`config.mk`:
```
export PLATFORM = asap7
export DESIGN_NAME = ram8_burst_reader_flat
export DESIGN_NICKNAME = d
export VERILOG_FILES = /design/src/rtl/ram8_burst_reader_pkg.sv /design/src/rtl/ram8_burst_reader_if.sv /design/src/rtl/ram8_burst_reader_addr_gen.sv /design/src/rtl/ram8_burst_reader.sv /design/src/flat_wrapper.sv
export SDC_FILE = /design/constraint.sdc
export NUM_CORES = 1
export LEC_CHECK = 0
export BUFFER_PORTS_ARGS = -buffer_cell BUFx2_ASAP7_75t_R
export CAP_MARGIN = 20
export CORE_MARGIN = 1.2
export CORE_UTILIZATION = 45
export CORNER = BC
export DETAILED_ROUTE_END_ITERATION = 12
export GPL_ROUTABILITY_DRIVEN = 0
export PLACE_DENSITY = 0.78
export SYNTH_ARGS = -nofsm -noshare
export SYNTH_HDL_FRONTEND = slang
export SYNTH_HIERARCHICAL = 1
export SYNTH_MINIMUM_KEEP_SIZE = 0
export SYNTH_SLANG_ARGS = --single-unit
```
`constraint.sdc`:
```
# times in ps, capacitances in fF
create_clock -name clk -period 190 [get_ports clk]
set_input_delay 19 -clock clk [delete_from_list [all_inputs] [get_ports clk]]
set_output_delay 19 -clock clk [all_outputs]
set_load 0.5 [all_outputs]
```
`src/rtl/ram8_burst_reader_pkg.sv`:
```
// Shared types and constants for the ram8 burst reader: FSM encoding, default widths,
// and the burst-length clamp.
package ram8_rdr_pkg;

    localparam int DEF_WIDTH = 16;
    localparam int DEF_AW    = 3;
    localparam int LEN_W     = 4;
    localparam int MAX_LEN   = 8;

    typedef enum logic [1:0] {
        ST_IDLE  = 2'd0,
        ST_FETCH = 2'd1,
        ST_SEND  = 2'd2,
        ST_DONE  = 2'd3
    } state_t;

    // A requested length beyond the memory depth reads every word exactly once.
    function automatic logic [LEN_W-1:0] clamp_len(input logic [LEN_W-1:0] len);
        return (len > LEN_W'(MAX_LEN)) ? LEN_W'(MAX_LEN) : len;
    endfunction

endpackage

```
`src/rtl/ram8_burst_reader_if.sv`:
```
// Bundle of command, memory-side and stream-side signals of the burst reader.
// The optional sum signal exists only when RAM8_RDR_CHECKSUM_EN is defined.
interface ram8_burst_reader_if #(
    parameter int WIDTH = ram8_rdr_pkg::DEF_WIDTH,
    parameter int AW    = ram8_rdr_pkg::DEF_AW
);
    import ram8_rdr_pkg::*;

    logic                 start;
    logic [AW-1:0]        base;
    logic [LEN_W-1:0]     len;
    logic [AW-1:0]        mem_add;
    logic                 mem_load;
    logic [WIDTH-1:0]     mem_o;
    logic [WIDTH-1:0]     dout;
    logic                 dout_valid;
    logic                 dout_ready;
    logic                 busy;
    logic                 done;
    state_t               dbg_state;
`ifdef RAM8_RDR_CHECKSUM_EN
    logic [WIDTH-1:0]     sum;
`endif

    // Stream handshake: a word moves on a rising edge where dout_valid && dout_ready;
    // once raised, dout_valid and dout stay stable until that edge.
    modport master (
        input  start, base, len, mem_o, dout_ready,
        output mem_add, mem_load, dout, dout_valid, busy, done, dbg_state
`ifdef RAM8_RDR_CHECKSUM_EN
        , output sum
`endif
    );

    modport slave (
        output start, base, len, mem_o, dout_ready,
        input  mem_add, mem_load, dout, dout_valid, busy, done, dbg_state
`ifdef RAM8_RDR_CHECKSUM_EN
        , input sum
`endif
    );

endinterface

```
`src/rtl/ram8_burst_reader_addr_gen.sv`:
```
// Address generator for the burst reader: read pointer with modulo-depth wrap,
// remaining-word counter loaded from the clamped length, and the last-word flag.
module ram8_rdr_addr_gen
    import ram8_rdr_pkg::*;
#(
    parameter int AW = DEF_AW
) (
    input  logic             clk,
    input  logic             rst,
    input  logic             load_i,
    input  logic [AW-1:0]    base_i,
    input  logic [LEN_W-1:0] len_i,
    input  logic             advance_i,
    output logic [AW-1:0]    ptr_o,
    output logic             last_o,
    output logic             empty_o
);

    logic [AW-1:0]    ptr_q, ptr_d;
    logic [LEN_W-1:0] rem_q, rem_d;
    logic [LEN_W-1:0] len_clamped;

    assign len_clamped = clamp_len(len_i);
    assign empty_o     = (len_clamped == '0);
    assign last_o      = (rem_q == LEN_W'(1));
    assign ptr_o       = ptr_q;

    // The pointer stays on the final word so no extra address step follows the burst.
    always_comb begin
        ptr_d = ptr_q;
        rem_d = rem_q;
        if (load_i) begin
            ptr_d = base_i;
            rem_d = len_clamped;
        end else if (advance_i) begin
            rem_d = rem_q - LEN_W'(1);
            if (!last_o) begin
                ptr_d = ptr_q + AW'(1);
            end
        end
    end

    always_ff @(posedge clk) begin
        if (rst) begin
            ptr_q <= '0;
            rem_q <= '0;
        end else begin
            ptr_q <= ptr_d;
            rem_q <= rem_d;
        end
    end

endmodule

```
`src/rtl/ram8_burst_reader.sv`:
```
// Burst read engine for ram8: walks len words from base (wrapping), streams each over
// valid/ready, then pulses done. Optional checksum output under RAM8_RDR_CHECKSUM_EN.
module ram8_burst_reader
    import ram8_rdr_pkg::*;
#(
    parameter int WIDTH = DEF_WIDTH,
    parameter int AW    = DEF_AW
) (
    input  logic                 clk,
    input  logic                 rst,
    ram8_burst_reader_if.master  bus
);

    state_t           state_q;
    logic [WIDTH-1:0] dout_q;
    logic             dout_valid_q;
    logic [AW-1:0]    ptr;
    logic             last;
    logic             empty;
    logic             accept;
    logic             xfer;

    assign accept = (state_q == ST_IDLE) && bus.start;
    assign xfer   = (state_q == ST_SEND) && dout_valid_q && bus.dout_ready;

    ram8_rdr_addr_gen #(.AW(AW)) u_addr_gen (
        .clk       (clk),
        .rst       (rst),
        .load_i    (accept),
        .base_i    (bus.base),
        .len_i     (bus.len),
        .advance_i (xfer),
        .ptr_o     (ptr),
        .last_o    (last),
        .empty_o   (empty)
    );

    always_ff @(posedge clk) begin
        if (rst) begin
            state_q      <= ST_IDLE;
            dout_q       <= '0;
            dout_valid_q <= 1'b0;
        end else begin
            case (state_q)
                ST_IDLE: begin
                    if (bus.start) begin
                        state_q <= empty ? ST_DONE : ST_FETCH;
                    end
                end
                ST_FETCH: begin
                    dout_q       <= bus.mem_o;
                    dout_valid_q <= 1'b1;
                    state_q      <= ST_SEND;
                end
                ST_SEND: begin
                    if (xfer) begin
                        dout_valid_q <= 1'b0;
                        state_q      <= last ? ST_DONE : ST_FETCH;
                    end
                end
                default: begin
                    state_q <= ST_IDLE;
                end
            endcase
        end
    end

    // The address is held through SEND so the memory sees a steady value per word.
    assign bus.mem_add    = (state_q == ST_FETCH || state_q == ST_SEND) ? ptr : '0;
    assign bus.mem_load   = 1'b0;
    assign bus.dout       = dout_q;
    assign bus.dout_valid = dout_valid_q;
    assign bus.busy       = (state_q != ST_IDLE);
    assign bus.done       = (state_q == ST_DONE);
    assign bus.dbg_state  = state_q;

`ifdef RAM8_RDR_CHECKSUM_EN
    logic [WIDTH-1:0] sum_q;

    always_ff @(posedge clk) begin
        if (rst) begin
            sum_q <= '0;
        end else if (accept) begin
            sum_q <= '0;
        end else if (xfer) begin
            sum_q <= sum_q + dout_q;
        end
    end

    assign bus.sum = sum_q;
`endif

endmodule

```
`src/flat_wrapper.sv`:
```
// flat-port wrapper written by rule: the top's interface ports become plain ports
module ram8_burst_reader_flat import ram8_rdr_pkg::*;
#(
    parameter int WIDTH = DEF_WIDTH,
    parameter int AW    = DEF_AW
)
  (clk, rst, bus_start, bus_base, bus_len, bus_mem_o, bus_dout_ready, bus_mem_add, bus_mem_load, bus_dout, bus_dout_valid, bus_busy, bus_done, bus_dbg_state);
  ram8_burst_reader_if #(.WIDTH(WIDTH), .AW(AW)) bus_i ();
  input  logic clk;
  input  logic rst;
  input wire logic [$bits(bus_i.start)-1:0] bus_start;
  input wire logic [$bits(bus_i.base)-1:0] bus_base;
  input wire logic [$bits(bus_i.len)-1:0] bus_len;
  input wire logic [$bits(bus_i.mem_o)-1:0] bus_mem_o;
  input wire logic [$bits(bus_i.dout_ready)-1:0] bus_dout_ready;
  output wire logic [$bits(bus_i.mem_add)-1:0] bus_mem_add;
  output wire logic [$bits(bus_i.mem_load)-1:0] bus_mem_load;
  output wire logic [$bits(bus_i.dout)-1:0] bus_dout;
  output wire logic [$bits(bus_i.dout_valid)-1:0] bus_dout_valid;
  output wire logic [$bits(bus_i.busy)-1:0] bus_busy;
  output wire logic [$bits(bus_i.done)-1:0] bus_done;
  output wire logic [$bits(bus_i.dbg_state)-1:0] bus_dbg_state;
  assign bus_i.start = bus_start;
  assign bus_i.base = bus_base;
  assign bus_i.len = bus_len;
  assign bus_i.mem_o = bus_mem_o;
  assign bus_i.dout_ready = bus_dout_ready;
  assign bus_mem_add = bus_i.mem_add;
  assign bus_mem_load = bus_i.mem_load;
  assign bus_dout = bus_i.dout;
  assign bus_dout_valid = bus_i.dout_valid;
  assign bus_busy = bus_i.busy;
  assign bus_done = bus_i.done;
  assign bus_dbg_state = bus_i.dbg_state;
  ram8_burst_reader #(.WIDTH(WIDTH), .AW(AW)) u_core (.clk(clk), .rst(rst), .bus(bus_i));
endmodule
```
==> results.toml, run 1 <==
[timing]
setup_ws_ps = 0.795
finalCritPeriodShare_pct = 99.6
fmax_mhz = 5290
hold_viol = 0
fin_crit_ps = 189
worst_pin_slew_ps = 70.3
rsz0062_at_grt = "true"
drv_slew = 0
maxSlewHeadroom_pct = 78.0
fin_setup_tns_ps = 0
skew_ps = 4.58
finalSetupViolations = 0

[floorplanning]
core-area_sq_um = 40.2
initial_core_util_pct = 48.2
num_io_pins = 52
rows = 23
die_h_um = 8.96
design.die.area_sq_um = 80.3
die_w_um = 8.96

[grt]
track_usage_pct = 6.40
gr-total-overflow = 0
grt_pass1_wl_um = 660
grt_pass1_vias = 1506
grt_max_degree = 19

[placed_design]
post-place-cells = 245
dpl_cell_area_sq_um = 23.6
dp_hpwl_um = 317
port_buffers = 50
place_ws_ps = 0.319

[route]
wl_um = 408
dr_wl_m3_um = 183
vias_per_cell = 6.02
routedLengthm2_um = 157
wl_per_cell_um = 1.60
ant_nets = 0
drc_errors = 0
routed-wl-m4_um = 33
vias = 1535
firstDrtPassIters = 2
dr.first_iter.drc_count = 17

[finish]
antenna_cells = 0
drive_above_1_share_pct = 53.1
syn_to_final_growth_pct = 27.3
final_area_sq_um = 24.7
final_util_pct = 61.3
nNetsFinal = 237
finalNonFillerCells = 255

[pwr]
p_leak_nw = 16.1
power_density_nw_per_um2 = 18400
ir_worst_vdd_uv = 5410

[worst_setup_path]
cp-end-kind = "flip-flop"
start_kind = "flip-flop"
r2r_end = "u_core/u_addr_gen/ptr_o[2]"
cp_max_fo = 5
r2r-start = "u_core/bus.dbg_state[1]"
arrival_ps = 227
path_class = "reg -> reg"
ff2ff_setup_slack_ps = 0.8
required_ps = 228
reg2reg_depth = 8

[status]
status = "complete, no violations"

[clock_network]
cts_tree = "built"
cts-buffers-inserted = 3
root_buffer = "BUFx2"
path_clk_slew_ps = 35
htree_levels = 1
clockBufferDepth = 2
cts.sinks = 26
insertion_delay_ps = 39

[min_path]
min-delay-start = "bus_len[3]"
whs_path_depth = 3
hold_path_end = "u_core/u_addr_gen/rem_q[3]"
hold_path.class = "in -> reg"

[yosys]
synth_area_sq_um = 19.4
post_synth.cell_area_avg_sq_um = 0.127
synth_top_cell_area_share_pct = 39.1
ys_seq_elements = 26
postSynthCellCount = 152
ys.warnings.count = 34
ys_types = 31
synth_area_leaders = "DFFHQNx1 (39%), OA211x2 (11%), OR3x1 (7.2%)"
synthesis.nets = 179
yosys.area.top_type = "DFFHQNx1"
seq_area_frac_synth_pct = 39.1

[run]
cap_violations = 0
## routing by layer
metal,part of all wire [%],global-route usage (%),up-vias
M2,38,13.9,777
M6,0,0,0
M7,0,0,-
M4,8.1,1.82,32
M3,45,11.8,102
M5,8.3,3.97,0
M1,-,-,624
## worst max-delay path by stage
| stage | startpoint | end |
|---|---|---|
| floorplan | u_core/bus.dbg_state[1] | u_core/u_addr_gen/ptr_o[2] |
| global placement | u_core/bus.dbg_state[1] | u_core/u_addr_gen/ptr_o[2] |
| detailed placement | u_core/bus.dbg_state[1] | u_core/u_addr_gen/ptr_o[2] |
| CTS | u_core/bus.dbg_state[1] | u_core/u_addr_gen/ptr_o[2] |
| global route | u_core/bus.dbg_state[1] | u_core/u_addr_gen/ptr_o[2] |
| finish | u_core/bus.dbg_state[1] | u_core/u_addr_gen/ptr_o[2] |
## state kept, by name, indices dropped and copies added (netlist names)
signal and cells:
u_core/bus.dbg_state 2, u_core/u_addr_gen/rem_q 4, u_core/u_addr_gen/ptr_o 3, u_core/bus.dout 16
u_core/bus.dout_valid 1
## final cells by class
class	count	area (sq um)
repair buffers	63	4.88
multi-input cells	85	9.00
well taps	46	1.34
clock inverters	1	0.0729
flip-flops and latches	26	7.60
tie cells	1	0.0437
fillers	227	15.6
inverters	30	1.52
clock buffers	3	0.219
## report_power, final
part	switching (W)	total [W]	internal, W	leakage, nW
registers	0.00000961	0.000240	0.000231	4.27
logic	0.0000541	0.000123	0.0000685	11.6
clock network	0.0000668	0.0000918	0.0000249	0.179
## synthesized netlist by cell type
cell type	number
XNOR2x2	3
AO21x1	5
BUFx2	3
OA211x2	19
INVx4	2
AND3x1	9
OR3x4	1
BUFx3	1
BUFx12f	2
OA21x2	2
AO221x2	1
AOI211x1	1
INVx1	26
OR4x1	2
NOR2x1	5
TIELOx1	1
OAI22x1	1
INVx2	1
INVx8	1
AND4x1	1
OAI21x1	2
NAND2x1	2
AND4x2	1
OR3x2	2
XOR2x2	1
AND2x2	8
AO32x1	2
AOI21x1	1
OR3x1	16
DFFHQNx1	26
BUFx6f	4
## stage by stage
step           power, W  hold WS (ps)
2_1_floorplan  0.000335          14.8
3_3_place_gp   0.000364          34.6
3_5_place_dp   0.000366          34.7
4_1_cts        0.000455          1.74
5_1_grt        0.000468          1.88
6_report       0.000455          2.87
## logic make-up (layout without fill, tap and decap cells)
logic type                Yosys count  in the layout  share of synthesized area (%)
and+or+nand+nor                    47             47                           22.0
AOI/OAI and AO/OA                  34             34                           20.2
other                               1              1                          0.226
buffers and inverters              40             97                           15.1
xor gates and xnor gates            4              4                           3.31
DFF                                26             26                           39.1
## repair_timing
action / 4_1_cts / 5_1_grt
resized for setup: 3 / 2
endpoints found under the hold margin: 3 / 0
hold buffers: 3 / 0
setup endpoints to repair: 3 / 4
pin swaps: 0 / 2
gates cloned: 0 / 0
setup buffers: 2 / 1
## critical path, cell delays in order (launching register included)
cell and delay [ps]:
DFFHQNx2 49, BUFx6f 17, INVx8 5, AND3x4 19
AND2x4 17, INVx4 5, OR3x1 25, OA211x2 23
AO221x2 25
## cell usage in the layout, fill, tap and decap left out, drive strengths merged, types with 3 or more instances in the layout
cell type,netlist,final
AND2,8,8
AND3,9,9
AO21,5,5
BUF,10,66
DFFHQN,26,26
INV,30,31
NOR2,5,5
OA211,19,19
OR3,19,19
XNOR2,3,3
(Power assumes the default switching activity.)
==> run 2: changes to the inputs <==
==> constraint.sdc (replaced) <==
# times in ps, capacitances in fF
create_clock -name clk -period 157 [get_ports clk]
set_input_delay 15.7 -clock clk [delete_from_list [all_inputs] [get_ports clk]]
set_output_delay 15.7 -clock clk [all_outputs]
set_load 0.5 [all_outputs]
==> results.toml, run 2 (synthesized netlist as in run 1, its figures left out) <==
[status]
status = "finished with violations"
violations = "setup timing"

[finish]
antenna_cells = 0
final_common_cell = "BUFx2"
fill_cells = 206
largest_register_ffs = 16
drive_above_1_share_pct = 59.3
finalNonFillerCells = 272
mostFrequentLayoutCells = "BUFx2 (53), INVx1 (25), DFFHQNx1 (25)"
nNetsFinal = 254
syn_to_final_growth_pct = 40.8

[floorplanning]
initial_core_util_pct = 48.2
design.die.area_sq_um = 80.3
num_io_pins = 52
rows = 23
die_w_um = 8.96
core-area_sq_um = 40.2
die_h_um = 8.96

[worst_setup_path]
path_class = "reg -> reg"
cp-end-kind = "flip-flop"
arrival_ps = 217
crit_path_cell_trace = "INVx8 -> AND3x4 -> AND2x4 -> INVx4 -> OR3x1 -> BUFx3 -> NOR2x1 -> AO221x2"
path_delay_family = "simple AND/OR/NAND/NOR gates"
start_kind = "flip-flop"
required_ps = 186
r2r_end = "u_core/u_addr_gen/ptr_o[2]"
cp_slowest_cell = "DFFHQNx2"
reg2reg_depth = 8
critPathMaxStageDelay_ps = 59
cp_max_fo = 4
r2r-start = "u_core/bus.dbg_state[1]"
worst-path-buf-inv = 3
ff2ff_setup_slack_ps = -31

[placed_design]
port_buffers = 50
post-place-cells = 253
dp_hpwl_um = 337

[clock_network]
path_clk_slew_ps = 35
cts-buffers-inserted = 3
cts_tree = "built"
htree_levels = 1
root_buffer = "BUFx2"
insertion_delay_ps = 38
cts.sinks = 26
clockBufferDepth = 2

[route]
firstDrtPassIters = 3
wl_um = 457
vias = 1656
vias_per_cell = 6.09
wl_per_cell_um = 1.68
drc_errors = 0
ant_nets = 0
dr.first_iter.drc_count = 43

[pwr]
power_density_nw_per_um2 = 21400
ir_worst_vdd_uv = 6560
p_leak_nw = 19.4
total_power_w = 0.000583

[timing]
maxSlewHeadroom_pct = 77.4
rsz0062_at_grt = "true"
skew_ps = 4.10
finalSetupViolations = 14
setup_ws_ps = -30.7
hold_viol = 0
drv_slew = 0
fmax_mhz = 5330
fin_crit_ps = 188
worst_pin_slew_ps = 72.3
finalCritPeriodShare_pct = 120

[grt]
grt_pass1_vias = 1662
grt_pass1_wl_um = 715
track_usage_pct = 6.88
grt_max_degree = 19
gr-total-overflow = 0

[run]
cap_violations = 0

[min_path]
hold_path.class = "in -> reg"
min-delay-start = "rst"
whs_path_depth = 3
hold_path_end = "u_core/u_addr_gen/rem_q[1]"
[run 2: layout make-up]
cell class	instances	area (sq um)	share of cell area [%]
clock buffers	3	0.219	0.802
repair buffers	80	7.00	25.7
tie cells	1	0.0437	0.160
multi-input cells	85	9.46	34.7
flip-flops and latches	26	7.60	27.8
inverters	30	1.55	5.67
well taps	46	1.34	4.92
clock inverters	1	0.0729	0.267
[run 2: power by group]
group	switching [W]	leakage, nW	internal, W
clock network	0.0000799	0.179	0.0000302
logic	0.0000752	15.0	0.000106
registers	0.0000119	4.27	0.000279
[run 2: through the flow]
step	utilization, %	instance area [sq um]	setup slack [ps]	setup TNS [ps]	hold WS [ps]
2_1_floorplan	-	19.3	-55.7	-287	11.5
3_3_place_gp	60.4	24.3	-27.4	-153	30.9
3_5_place_dp	60.4	24.3	-30.9	-173	31.7
4_1_cts	65.9	26.5	-28.9	-250	0.931
5_1_grt	67.8	27.3	-36.3	-389	0.300
6_report	67.8	27.3	-30.7	-323	1.38
[run 2: worst register-to-register path, stage delays in order, from the launching register on]
cell and delay (ps):
DFFHQNx2 59, INVx8 9, AND3x4 20, AND2x4 17
INVx4 6, OR3x1 24, BUFx3 15, NOR2x1 6
AO221x2 21
[run 2: how the worst max path moves through the flow]
stage / start / end / slack, ps / depth (start not counted)
global route: u_core/bus.dbg_state[1] / u_core/u_addr_gen/ptr_o[2] / -36 / 8
CTS: u_core/bus.dbg_state[1] / bus_mem_add[0] / -29 / 4
floorplan: u_core/bus.dbg_state[1] / u_core/u_addr_gen/ptr_o[2] / -56 / 10
global placement: u_core/bus.dbg_state[1] / u_core/u_addr_gen/ptr_o[2] / -27 / 7
finish: u_core/bus.dbg_state[1] / u_core/u_addr_gen/ptr_o[2] / -31 / 8
detailed placement: u_core/bus.dbg_state[1] / u_core/u_addr_gen/ptr_o[2] / -31 / 8
[run 2: per-layer routing]
metal | wire [um] | GRT usage, % | part of all wire (%) | vias up
M7 | 0 | 0 | 0 | -
M6 | 0 | 0 | 0 | 0
M5 | 26 | 2.66 | 5.7 | 0
M4 | 41 | 2.61 | 9.0 | 36
M3 | 229 | 14.4 | 50 | 100
M2 | 160 | 13.7 | 35 | 862
M1 | - | - | - | 658
[run 2: repair_timing]
| action | CTS | global route |
|---|---|---|
| hold buffers | 4 | 1 |
| gates resized for setup | 25 | 6 |
| setup endpoints to repair | 13 | 30 |
| setup buffers | 6 | 5 |
| endpoints found under the hold margin | 5 | 1 |
| pin swaps | 13 | 6 |
| gates cloned | 1 | 0 |
==> run 3: changes to the inputs <==
--- a/config.mk
+++ b/config.mk
@@ -7,6 +7,7 @@
 export LEC_CHECK = 0
 export BUFFER_PORTS_ARGS = -buffer_cell BUFx2_ASAP7_75t_R
 export CAP_MARGIN = 20
+export CORE_ASPECT_RATIO = 0.7
 export CORE_MARGIN = 1.2
 export CORE_UTILIZATION = 45
 export CORNER = BC
==> results.toml, run 3 (synthesized netlist as in run 1, its figures left out) <==
[status]
status = "finished with violations"
violations = "setup timing"

[timing]
skew_ps = 2.93
worst_pin_slew_ps = 70.6
setup_ws_ps = -25.5
drv_slew = 0
rsz0062_at_grt = "true"
whs_ps = 2.46
finalCritPeriodShare_pct = 116
fmax_mhz = 5480
finalSetupViolations = 13
fin_crit_ps = 182
maxSlewHeadroom_pct = 77.9
hold_viol = 0

[pwr]
p_int_w = 0.000411
total_power_w = 0.000568
clkPwrFrac_pct = 20.6
p_seq_share_pct = 51.2
p_leak_nw = 17.1
switching_power_w = 0.000157
p_comb_share_pct = 28.2
p_sw_share_pct = 27.7
ir_worst_vdd_uv = 6050
power_density_nw_per_um2 = 22400

[floorplanning]
core-area_sq_um = 39.9
num_io_pins = 52
rows = 19
initial_core_util_pct = 48.6
die_w_um = 10.2
design.die.area_sq_um = 80.8
die_h_um = 7.89

[grt]
grt_pass1_wl_um = 658
track_usage_pct = 6.42
gr-total-overflow = 0
grt_pass1_vias = 1544
grt_max_degree = 19

[route]
drc_errors = 0
wl_um = 424
vias_per_cell = 6.19
wl_per_cell_um = 1.68
dr.first_iter.drc_count = 30
vias = 1566
firstDrtPassIters = 2
ant_nets = 0

[finish]
final_area_sq_um = 25.4
drive_above_1_share_pct = 56.3
finalNonFillerCells = 253
final_common_cell = "BUFx2"
fill_cells = 206
mostFrequentLayoutCells = "BUFx2 (54), INVx1 (26), DFFHQNx1 (25)"
syn_to_final_growth_pct = 31.0
nNetsFinal = 243
antenna_cells = 0
largest_register_ffs = 16

[worst_setup_path]
r2r_end = "u_core/u_addr_gen/ptr_o[2]"
path_class = "reg -> reg"
cp_max_fo = 5
ff2ff_setup_slack_ps = -25
reg2reg_depth = 7
arrival_ps = 220
start_kind = "flip-flop"
cp-end-kind = "flip-flop"
r2r-start = "u_core/bus.dbg_state[1]"
startpoint = "u_core/bus.dbg_state[1]"
crit_path_end = "u_core/u_addr_gen/ptr_o[2]"
required_ps = 195

[placed_design]
dpl_cell_area_sq_um = 23.8
dp_hpwl_um = 330
post-place-cells = 242
port_buffers = 50

[run]
cap_violations = 0

[min_path]
hold_path.class = "in -> reg"

[clock_network]
root_buffer = "BUFx2"
cts-buffers-inserted = 3
htree_levels = 1
cts.sinks = 26
clockBufferDepth = 2
path_clk_slew_ps = 31
cts_tree = "built"
insertion_delay_ps = 37
## run 3: cell count changes in the layout (fill, tap and decap cells not counted), sizes merged
cell / before / now
BUF: 83 / 73
INV: 31 / 30
## run 3: cell type report
class	count	area, sq um	share of cell area, %
multi-input cells	85	9.29	36.6
repair buffers	69	5.50	21.7
inverters	30	1.52	5.97
well taps	38	1.11	4.37
flip-flops and latches	26	7.60	29.9
tie cells	1	0.0437	0.172
clock buffers	4	0.335	1.32
## run 3: worst min path at each step
stage	to	slack, ps	from	cells after the start
2_1_floorplan	u_core/u_addr_gen/rem_q[1]	12	rst	1
3_3_place_gp	u_core/u_addr_gen/rem_q[1]	31	rst	2
3_5_place_dp	u_core/u_addr_gen/rem_q[1]	31	rst	2
4_1_cts	u_core/u_addr_gen/rem_q[1]	0.4	rst	3
5_1_grt	u_core/u_addr_gen/ptr_o[1]	1	bus_base[1]	3
6_report	u_core/u_addr_gen/rem_q[1]	2	rst	3
## run 3: critical path, cell delays in order, from the launching register on
cell and delay, ps:
DFFHQNx2 58, INVx8 8, AND3x4 20, AND2x4 17, INVx4 5, OR3x1 24
OA211x2 24, AO221x2 25
## run 3: per-layer routing
| layer | global-route usage, % | wire length (um) | vias up | share of wire, % |
|---|---|---|---|---|
| M1 | - | - | 636 | - |
| M6 | 0 | 0 | 0 | 0 |
| M7 | 0 | 0 | - | 0 |
| M4 | 3.73 | 51 | 26 | 12 |
| M2 | 13.2 | 163 | 805 | 38 |
| M3 | 12.3 | 185 | 99 | 44 |
| M5 | 2.25 | 23 | 0 | 5.4 |
## run 3: stage by stage
step / worst slack (ps) / util, % / setup TNS (ps)
2_1_floorplan: -55.7 / - / -287
3_3_place_gp: -29.2 / 59.7 / -158
3_5_place_dp: -32.5 / 59.7 / -175
4_1_cts: -25.2 / 62.8 / -224
5_1_grt: -31.0 / 63.6 / -290
6_report: -25.5 / 63.6 / -225
## run 3: power groups by stage
stage	Sequential (W)	Clock (W)	Combinational (W)
4_1_cts	0.000291	0.000118	0.000156
3_3_place_gp	0.000300	0	0.000145
3_5_place_dp	0.000300	0	0.000147
5_1_grt	0.000292	0.000126	0.000168
6_report	0.000291	0.000117	0.000160
2_1_floorplan	0.000300	0	0.000105
## run 3: timing repair
action	4_1_cts	5_1_grt
pin swaps	8	4
setup buffers	2	1
endpoints found under the setup margin	13	14
gates resized for setup	10	6
hold buffers	4	0
hold endpoints to repair	4	0
